**config.mk**
```make
export PLATFORM = asap7
export DESIGN_NAME = sync_edge_debounce
export DESIGN_NICKNAME = d
export VERILOG_FILES = /design/src/rtl/sync_edge_pkg.sv /design/src/rtl/sync_debounce_ch.sv /design/src/rtl/sync_edge_debounce.sv
export SDC_FILE = /design/constraint.sdc
export NUM_CORES = 1
export LEC_CHECK = 0
export BUFFER_PORTS_ARGS = -buffer_cell BUFx2_ASAP7_75t_R
export CORE_ASPECT_RATIO = 2
export CORE_UTILIZATION = 45
export CORNER = BC
export DETAILED_ROUTE_END_ITERATION = 8
export GPL_TIMING_DRIVEN = 1
export HOLD_SLACK_MARGIN = 8.0
export PLACE_DENSITY_LB_ADDON = 0.12
export SYNTH_ARGS = -nofsm -noshare
export SYNTH_HDL_FRONTEND = slang
export SYNTH_SLANG_ARGS = --single-unit
export TNS_END_PERCENT = 1
```
**constraint.sdc**
```tcl
# times in ps, capacitances in fF
create_clock -name clk -period 230 [get_ports clk]
set_input_delay 11.5 -clock clk [delete_from_list [all_inputs] [get_ports clk]]
set_output_delay 11.5 -clock clk [all_outputs]
set_load 3 [all_outputs]
```
**src/rtl/sync_edge_pkg.sv**
```systemverilog
// Shared definitions for the synchronising edge/debounce front end:
// edge-mode encodings and the debounce counter width helper.
package sync_edge_pkg;

    localparam logic [1:0] EDGE_NONE = 2'b00;
    localparam logic [1:0] EDGE_RISE = 2'b01;
    localparam logic [1:0] EDGE_FALL = 2'b10;
    localparam logic [1:0] EDGE_BOTH = 2'b11;

    // Bits needed to count 0..n-1, never less than one bit.
    function automatic int cnt_width(input int n);
        int w;
        w = 1;
        while ((1 << w) < n) begin
            w = w + 1;
        end
        return w;
    endfunction

endpackage

```
**src/rtl/sync_debounce_ch.sv**
```systemverilog
// One channel: metastability synchroniser, stable-count debouncer and
// registered rise/fall pulses. rise_set/fall_set expose the next pulse values.
module sync_debounce_ch
    import sync_edge_pkg::*;
#(
    parameter int   SYNC_STAGES  = 2,
    parameter int   DEBOUNCE_CNT = 1,
    parameter logic RESET_LEVEL  = 1'b0
) (
    input  logic clk,
    input  logic rst,
    input  logic din,
    output logic level,
    output logic rise,
    output logic fall,
    output logic rise_set,
    output logic fall_set
);

    localparam int CNT_W = cnt_width(DEBOUNCE_CNT);
    localparam logic [CNT_W-1:0] CNT_TERM = CNT_W'(DEBOUNCE_CNT - 1);
    localparam logic [CNT_W-1:0] CNT_ONE  = CNT_W'(1);

    logic [SYNC_STAGES-1:0] sync;
    logic [CNT_W-1:0]       cnt;
    logic [CNT_W-1:0]       cnt_nxt;
    logic                   level_nxt;
    logic                   s;

    assign s = sync[SYNC_STAGES-1];

    // Plain shift chain; nothing may sit between the stages.
    always_ff @(posedge clk or posedge rst) begin
        if (rst) begin
            sync <= {SYNC_STAGES{RESET_LEVEL}};
        end else begin
            sync <= {sync[SYNC_STAGES-2:0], din};
        end
    end

    // Debounce: any return to the stable level before terminal count drops the count.
    always_comb begin
        cnt_nxt   = cnt;
        level_nxt = level;
        rise_set  = 1'b0;
        fall_set  = 1'b0;
        if (s == level) begin
            cnt_nxt = {CNT_W{1'b0}};
        end else if (cnt == CNT_TERM) begin
            cnt_nxt   = {CNT_W{1'b0}};
            level_nxt = s;
            rise_set  = s;
            fall_set  = ~s;
        end else begin
            cnt_nxt = cnt + CNT_ONE;
        end
    end

    // Level, counter and pulse registers.
    always_ff @(posedge clk or posedge rst) begin
        if (rst) begin
            cnt   <= {CNT_W{1'b0}};
            level <= RESET_LEVEL;
            rise  <= 1'b0;
            fall  <= 1'b0;
        end else begin
            cnt   <= cnt_nxt;
            level <= level_nxt;
            rise  <= rise_set;
            fall  <= fall_set;
        end
    end

endmodule

```
**src/rtl/sync_edge_debounce.sv**
```systemverilog
// Multi-channel debounced edge detector with per-channel event selection,
// sticky pending flags and a summary interrupt.
module sync_edge_debounce
    import sync_edge_pkg::*;
#(
    parameter int   WIDTH        = 4,
    parameter int   SYNC_STAGES  = 2,
    parameter int   DEBOUNCE_CNT = 1,
    parameter logic RESET_LEVEL  = 1'b0
) (
    input  logic                 clk,
    input  logic                 rst,
    input  logic [WIDTH-1:0]     din,
    input  logic [2*WIDTH-1:0]   edge_sel,
    input  logic [WIDTH-1:0]     clr,
    output logic [WIDTH-1:0]     level,
    output logic [WIDTH-1:0]     rise,
    output logic [WIDTH-1:0]     fall,
    output logic [WIDTH-1:0]     edge_event,
    output logic [WIDTH-1:0]     pend,
    output logic                 irq
);

    logic [WIDTH-1:0] rise_set;
    logic [WIDTH-1:0] fall_set;
    logic [WIDTH-1:0] event_nxt;
    logic [WIDTH-1:0] pend_nxt;

    for (genvar i = 0; i < WIDTH; i++) begin : gen_ch
        sync_debounce_ch #(
            .SYNC_STAGES  (SYNC_STAGES),
            .DEBOUNCE_CNT (DEBOUNCE_CNT),
            .RESET_LEVEL  (RESET_LEVEL)
        ) u_ch (
            .clk      (clk),
            .rst      (rst),
            .din      (din[i]),
            .level    (level[i]),
            .rise     (rise[i]),
            .fall     (fall[i]),
            .rise_set (rise_set[i]),
            .fall_set (fall_set[i])
        );
    end

    // edge_sel is applied to the pulse being registered, so a later change never touches it.
    always_comb begin
        event_nxt = {WIDTH{1'b0}};
        for (int i = 0; i < WIDTH; i++) begin
            case (edge_sel[2*i +: 2])
                EDGE_NONE: event_nxt[i] = 1'b0;
                EDGE_RISE: event_nxt[i] = rise_set[i];
                EDGE_FALL: event_nxt[i] = fall_set[i];
                EDGE_BOTH: event_nxt[i] = rise_set[i] | fall_set[i];
                default:   event_nxt[i] = 1'b0;
            endcase
        end
        pend_nxt = (pend & ~clr) | event_nxt;
    end

    // Event, pending and interrupt registers; irq tracks the next pend value.
    always_ff @(posedge clk or posedge rst) begin
        if (rst) begin
            edge_event <= {WIDTH{1'b0}};
            pend       <= {WIDTH{1'b0}};
            irq        <= 1'b0;
        end else begin
            edge_event <= event_nxt;
            pend       <= pend_nxt;
            irq        <= |pend_nxt;
        end
    end

endmodule
```
# Yosys cells after proc, flatten, opt, wreduce, memory -nomap -nowiden
# Cells that the tools add are included.
[word_totals]
ff_bits = 33
latch_bits = 0
mem_bits_rw = 0
romBits = 0
input_bits = 18
output_inout_bits = 21
wordCells = 99
n_memories = 0
[classes]
n_addsub = 4
n_mul = 0
div_mod_pow = 0
magnitude_cmp = 0
n_eq_ne = 16
shifts = 0
n_mux = 28
n_bitwise = 19
reduce_logical = 9
[ops]
columns = ["cell", "n"]
rows = [
  ["$mux 1", 24],
  ["$eq 2x2->1 const B", 8],
  ["$pmux 1 s4", 4],
  ["$not 1->1", 12],
  ["$eq 2x1->1 const B", 4],
  ["$logic_not 2->1", 4],
  ["$reduce_and 2->1", 4],
  ["$add 1x1->1 const B", 4],
  ["$and 4x4->4", 1],
  ["$eq 1x1->1", 4],
  ["$not 4->4", 1],
  ["$or 1x1->1", 4],
  ["$or 4x4->4", 1],
  ["$reduce_or 4->1", 1],
]

# Longest topological paths before layout
# Gate-level depths: netlist of the first run.
[logic_depth]
ltp_word = 7
mapped_depth = 4
mapped_depth_nobuf = 4

# Hierarchy
# From an unflattened synthesis of the first run, not the netlist that was laid out.
[unflattened]
hier_cells = 89
hier_area_um2 = 15.513
[modules_own_cells]
columns = ["mod", "n_inst", "cells_per_inst", "area_per_inst_um2", "seq_area_each_um2"]
rows = [
  ["sync_debounce_ch", 4, 14, 2.581, 1.895],
  ["sync_edge_debounce", 1, 33, 5.190, 3.412],
]

# Least setup slack after synthesis of the first run
# Ideal clock, no wire load.
[synth_timing]
path_kind = "reg-to-reg"
start = "reg gen_ch[3].u_ch.level"
end = "reg irq"
setup_ps = 6.1
arrival_time_ps = 131.0
required_ps = 223.9
slack_ps = 93.0
stages_incl_launch_ff = 4
path_buffers = 0
period_less_slack_ps = 137.0
path_cell_list = "DFFASRHQNx1 -> AND2x6 -> AO222x2 -> OR4x2"
[synth_via]
elab_chain_cells = 6
word_cells_on_any_way = 7
classes_between = "eq/ne: 1; mux: 3; bitwise: 2; reduce/logical: 1"
[synth_lines]
columns = ["element", "line_no", "text"]
rows = [
  ["from (decl)", "sync_debounce_ch.sv:13", "output logic level,"],
  ["from (signal assigned)", "sync_debounce_ch.sv:68", "level <= level_nxt;"],
  ["$eq 1x1->1 *", "sync_debounce_ch.sv:47", "if (s == level) begin"],
  ["$mux 1 *", "sync_debounce_ch.sv:47", ""],
  ["net gen_ch[3].u_ch.rise_set", "sync_debounce_ch.sv:16", "output logic rise_set,"],
  ["$or 1x1->1", "sync_edge_debounce.sv:54", "EDGE_BOTH: event_nxt[i] = rise_set[i] | fall_set[i];"],
  ["$pmux 1 s4 *", "sync_edge_debounce.sv:50", "case (edge_sel[2*i +: 2])"],
  ["$or 4x4->4 *", "sync_edge_debounce.sv:58", "pend_nxt = (pend & ~clr) | event_nxt;"],
  ["net pend_nxt[3]", "sync_edge_debounce.sv:27", "logic [WIDTH-1:0] pend_nxt;"],
  ["$reduce_or 4->1 *", "sync_edge_debounce.sv:70", "irq <= |pend_nxt;"],
  ["to (signal assigned)", "sync_edge_debounce.sv:70", ""],
  ["to (decl)", "sync_edge_debounce.sv:21", "output logic irq"],
]
# Mark *: on every way through the listed nets, which the timed path passes. The rest lies on a longest branch.
# A chain may end at the register's enable or synchronous reset.

# Worst setup path after layout of the first run
# Same ends and word-level chain as after synthesis.

==> results of run 1 <==
-- power breakdown --
part           total [mW]  internal (mW)  switching, mW
Combinational      0.0743         0.0382         0.0361
Sequential          0.162          0.156        0.00586
Clock               0.112         0.0541         0.0576
-- final timing paths --
check | start | endpoint | slack (ps) | cells past startpoint
worst min register to register | gen_ch[2].u_ch.sync[0]$_DFF_PP0_ | gen_ch[2].u_ch.sync[1]$_DFF_PP0_ | 31 | 1
min in group asynchronous | rst | gen_ch[0].u_ch.level$_DFFE_PP0P_ | 17 | 2
max in group asynchronous | rst | pend[3]$_DFF_PP0_ | 188 | 2
worst max register to register | gen_ch[3].u_ch.level$_DFFE_PP0P_ | irq$_DFF_PP0_ | 88 | 3
worst max-delay path | gen_ch[3].u_ch.level$_DFFE_PP0P_ | irq$_DFF_PP0_ | 88 | 3
worst min-delay path | clr[1] | pend[1]$_DFF_PP0_ | 12 | 4
-- registers in the layout, indices dropped and copies added, names as in the netlist --
register	cells
gen_ch.u_ch.sync	8
edge_event	4
gen_ch.u_ch.fall	4
gen_ch.u_ch.level	4
gen_ch.u_ch.rise	4
pend	4
irq	1
-- cells by family after synthesis --
logic type	after synthesis	share of synthesized area
compound gates	8	0.0762
buf+inv	46	0.160
flops	29	0.684
other cells	1	0.00272
simple gates	9	0.0780
-- synth_stat cells, drive strengths merged --
cell type   n  share of area
INV        34           0.11
DFFASRHQN  29           0.68
BUF        12          0.054
AND2        8          0.071
AO222       4          0.044
AO22        4          0.033
OR4         1         0.0073
TIEHI       1         0.0027
-- per-layer routing --
layer | routed length [µm] | vias to the layer above | share of wire | GRT usage
M1 | - | 429 | - | -
M2 | 67 | 528 | 0.26 | 0.0724
M3 | 134 | 60 | 0.53 | 0.111
M4 | 34 | 20 | 0.13 | 0.0414
M5 | 18 | 0 | 0.071 | 0.0366
M6 | 0 | 0 | 0 | 0
M7 | 0 | - | 0 | 0
-- worst register-to-register path, delay by kind of cell, from the launching register on --
family | cells | stage delay, ps
simple gates | 2 | 56
compound gates | 1 | 29
flops | 1 | 53
-- layout make-up --
cell class	count	area [µm²]
fill	204	10.3
tie	29	1.27
tap	62	1.81
timing repair buffer	78	5.69
inverter	34	1.69
clock buffer	7	0.612
sequential	29	11.0
multi-input combinational	17	2.48
-- stage by stage --
step                      cells  setup WS, ps
after detailed placement    209          90.3
after global placement      209          91.8
final                       256          88.0
after global routing        256          86.4
after floorplan             121          93.0
after CTS                   254          87.9
==> results.toml, run 1 <==
[floorplanning]
die_w_um = 6.23
die-height_um = 10.5
num_rows = 31
ios = 39
start_util = 0.462
core-area_um2 = 34.8
dieArea_um2 = 65.1

[final_layout]
antenna_cells = 0
nNetsFinal = 212
area_growth_syn_to_layout_pct = 52.6
fin_area_um2 = 24.5
post-route-util = 0.705
layout_common_cells = "BUFx2, DFFASRHQNx1, TIEHIx1, INVx1, AND2x4"
final_common_cell = "BUFx2"
drive_above_1_share = 0.546

[global_routing]
grt_overflow = 0
grt_pass1_vias = 1077
grt_max_degree = 30
track_usage = 0.0534
grt_pass1_wl_um = 409

[cts]
root_buffer = "BUFx2"
clockBufferDepth = 2
ctsResizeCount = 0
cts_setup_buffers = 0
h-tree-depth = 2
clock_latency_ps = 35
cts_made_buffers = 5
cts_tree = "built"
cts_sinks = 29
cts.hold.buffers_added = 38
path_clk_slew_ps = 18

[sta]
fmaxAchievable_mhz = 7040
grt_setup_unrepaired = "false"
worst_pin_slew_ps = 166
period_needed_ps = 142
fin_crit_sh = 0.617
whs_ps = 11.8
slew_headroom = 0.483
final-hold-violation-count = 0
final_max_slew_viol_count = 0
setup_viol = 0
tns_ps = 0
finClkSkew_ps = 2.19

[synth]
synth_area_um2 = 16.1
ys_seq_elements = 29
ys.warnings.count = 1
synthDistinctLibCells = 13
ys_seq_area_frac = 0.684
syn_avg_cell_area_um2 = 0.173
netlist_instances = 93

[route]
routed_via_density = 4.05
drt_pass1_iterations = 3
route.vias.total = 1037
totalWireLength_um = 254
drc = 0
post_drt_wl_per_cell_um = 0.992
antenna_left = 0
drt_iter0_markers = 26

[place]
place_area_um2 = 21.0
port_buffers = 38
finalWeightedCongestion = 0.506
dp_hpwl_um = 183

[critical_path]
cp_slowest_cell = "DFFASRHQNx1"
cp_top_family = "simple AND/OR/NAND/NOR gates"
cp.arrival_ps = 173
slowest_delay_ps = 53
start_kind = "register"
critPathMaxFanout = 3
cp_num_buf_inv = 0
worstPathCellList = "AND2x6, AO222x2, OR4x2"
cp.required_ps = 261
cp-end-kind = "register"
critPathKind = "register to register"

[hold_path]
hold_path.class = "input pin to register"

[power]
powerDensity_nw_per_um2 = 14200
p_total_mw = 0.348
leakagePower_nw = 10.0
ir_drop_mv = 3.84

[job]
drv_cap = 0

[outcome]
outcome = "complete, no violations"
(Power assumes the default switching activity.)
==> inputs of run 2 (changes only) <==
- clock period: 230 -> 135 ps (I/O delays scaled with it)
==> run 2 against run 1 <==
Compared with the run above: the flow now finishes with violations (negative setup slack); clock-buffer cell count is the same; cell count increased by 5.1%; combinational power rose by 83%; sequential share of layout area is 1.8 points lower; maximum frequency increased by 1.7%; non-clock buffer count up 13; sequential cell count is the same; worst setup slack got worse by 93 ps; via count is 9.5% higher; clock skew up 0.60 ps; largest power group unchanged; highest routed layer unchanged.
==> results.toml, run 2 (synthesis gave the netlist of run 1 again) <==
[outcome]
outcome = "complete, but fails checks"
violations = "negative setup slack"

[final_layout]
drive_above_1_share = 0.575
largest_register_ffs = 8
layout_common_cells = "BUFx2, DFFASRHQNx1, TIEHIx1, INVx1, BUFx3"
antenna_cells = 0
nNetsFinal = 225
fin_area_um2 = 25.6
final_common_cell = "BUFx2"
nFillCells = 199
fin_cells = 269
top_register = "gen_ch.u_ch.sync"
area_growth_syn_to_layout_pct = 59.1

[sta]
final_max_slew_viol_count = 0
fin_crit_sh = 1.03
worst_pin_slew_ps = 65.8
final-hold-violation-count = 0
fmaxAchievable_mhz = 7160
grt_setup_unrepaired = "true"
tns_ps = -4.68
setup_viol = 1
fin_ws_ps = -4.68
slew_headroom = 0.794
finClkSkew_ps = 2.80
period_needed_ps = 140

[floorplanning]
dieArea_um2 = 65.1
ios = 39
start_util = 0.462
die_w_um = 6.23
die-height_um = 10.5
core-area_um2 = 34.8
num_rows = 31

[cts]
root_buffer = "BUFx2"
h-tree-depth = 2
cts_made_buffers = 5
clockBufferDepth = 2
cts_tree = "built"
clock_latency_ps = 36
cts_sinks = 29
path_clk_slew_ps = 19

[place]
dp_hpwl_um = 177
place_area_um2 = 21.4
dp_cells = 214
port_buffers = 38
finalWeightedCongestion = 0.514
place_ws_ps = -1.71

[route]
drt_pass1_iterations = 2
drc = 0
route.vias.total = 1135
totalWireLength_um = 263
antenna_left = 0
post_drt_wl_per_cell_um = 0.978
routed_via_density = 4.22
drt_iter0_markers = 26

[global_routing]
grt_max_degree = 30
track_usage = 0.0559
grt_overflow = 0
grt_pass1_wl_um = 436
grt_pass1_vias = 1115

[critical_path]
start_kind = "register"
cp.required_ps = 166
cp.arrival_ps = 171
critPathMaxFanout = 2
reg2regPathDepth = 4
r2r-end = "irq$_DFF_PP0_"
r2r_setup_slack_ps = -5
cp-end-kind = "register"
critPathKind = "register to register"
worstReg2RegStart = "gen_ch[0].u_ch.sync[1]$_DFF_PP0_"

[power]
p_total_mw = 0.604
powerDensity_nw_per_um2 = 23600
ir_drop_mv = 8.32
leakagePower_nw = 10.8

[hold_path]
hold_path.class = "input pin to register"
hold_depth = 4
holdPathEnd = "pend[0]$_DFF_PP0_"
min_from = "edge_sel[1]"

[job]
drv_cap = 0
==> run 2: cell types whose count changed in the layout (fill, tap and decap cells not counted), sizes merged <==
cell	before	now
BUF	85	98
==> run 2: how the worst max path moves through the flow <==
stage,to,startpoint,cells after the start
after CTS,irq$_DFF_PP0_,gen_ch[3].u_ch.level$_DFFE_PP0P_,3
final,irq$_DFF_PP0_,gen_ch[0].u_ch.sync[1]$_DFF_PP0_,4
after global routing,irq$_DFF_PP0_,gen_ch[0].u_ch.sync[1]$_DFF_PP0_,4
after global placement,irq$_DFF_PP0_,gen_ch[3].u_ch.sync[1]$_DFF_PP0_,4
after floorplan,irq$_DFF_PP0_,gen_ch[3].u_ch.level$_DFFE_PP0P_,3
after detailed placement,irq$_DFF_PP0_,gen_ch[3].u_ch.level$_DFFE_PP0P_,3
==> run 2: cell type report <==
class / instances / area, µm² / share of cell area
clock buffers: 7 / 0.612 / 0.0239
inverters: 34 / 1.69 / 0.0661
multi-input cells: 17 / 2.48 / 0.0969
flip-flops and latches: 29 / 11.0 / 0.430
well taps: 62 / 1.81 / 0.0707
tie cells: 29 / 1.27 / 0.0496
repair buffers: 91 / 6.74 / 0.263
==> run 2: what timing repair did <==
action / 4_1_cts / 5_1_grt
endpoints found under the hold margin: 41 / 0
hold buffers: 46 / 0
resized for setup: 0 / 0
gates cloned: 0 / 0
setup endpoints to repair: 1 / 1
pin swaps: 0 / 1
setup buffers: 0 / 2
==> run 2: metal layers <==
layer / vias up / track usage / routed length [µm]
M6: 0 / 0 / 0
M5: 0 / 0.0378 / 19
M1: 455 / - / -
M7: - / 0 / 0
M3: 62 / 0.110 / 134
M4: 22 / 0.0421 / 37
M2: 596 / 0.0865 / 72
==> run 2: metrics by stage <==
step / hold WS, ps / utilization
6_report: 12.2 / 0.735
5_1_grt: 10.3 / 0.735
4_1_cts: 10.6 / 0.730
3_5_place_dp: 7.86 / 0.616
3_3_place_gp: 7.81 / 0.616
2_1_floorplan: -3.22 / -
==> run 2: report_power, final <==
| group | internal (mW) | switching, mW | total (mW) |
|---|---|---|---|
| clock network | 0.0921 | 0.100 | 0.192 |
| logic | 0.0724 | 0.0633 | 0.136 |
| registers | 0.266 | 0.0100 | 0.276 |
==> run 2: critical path, cell delays in order (launching register included) <==
cell	delay (ps)
DFFASRHQNx1	51
INVx3	8
AND2x4	15
AO222x2	30
OR4x2	31
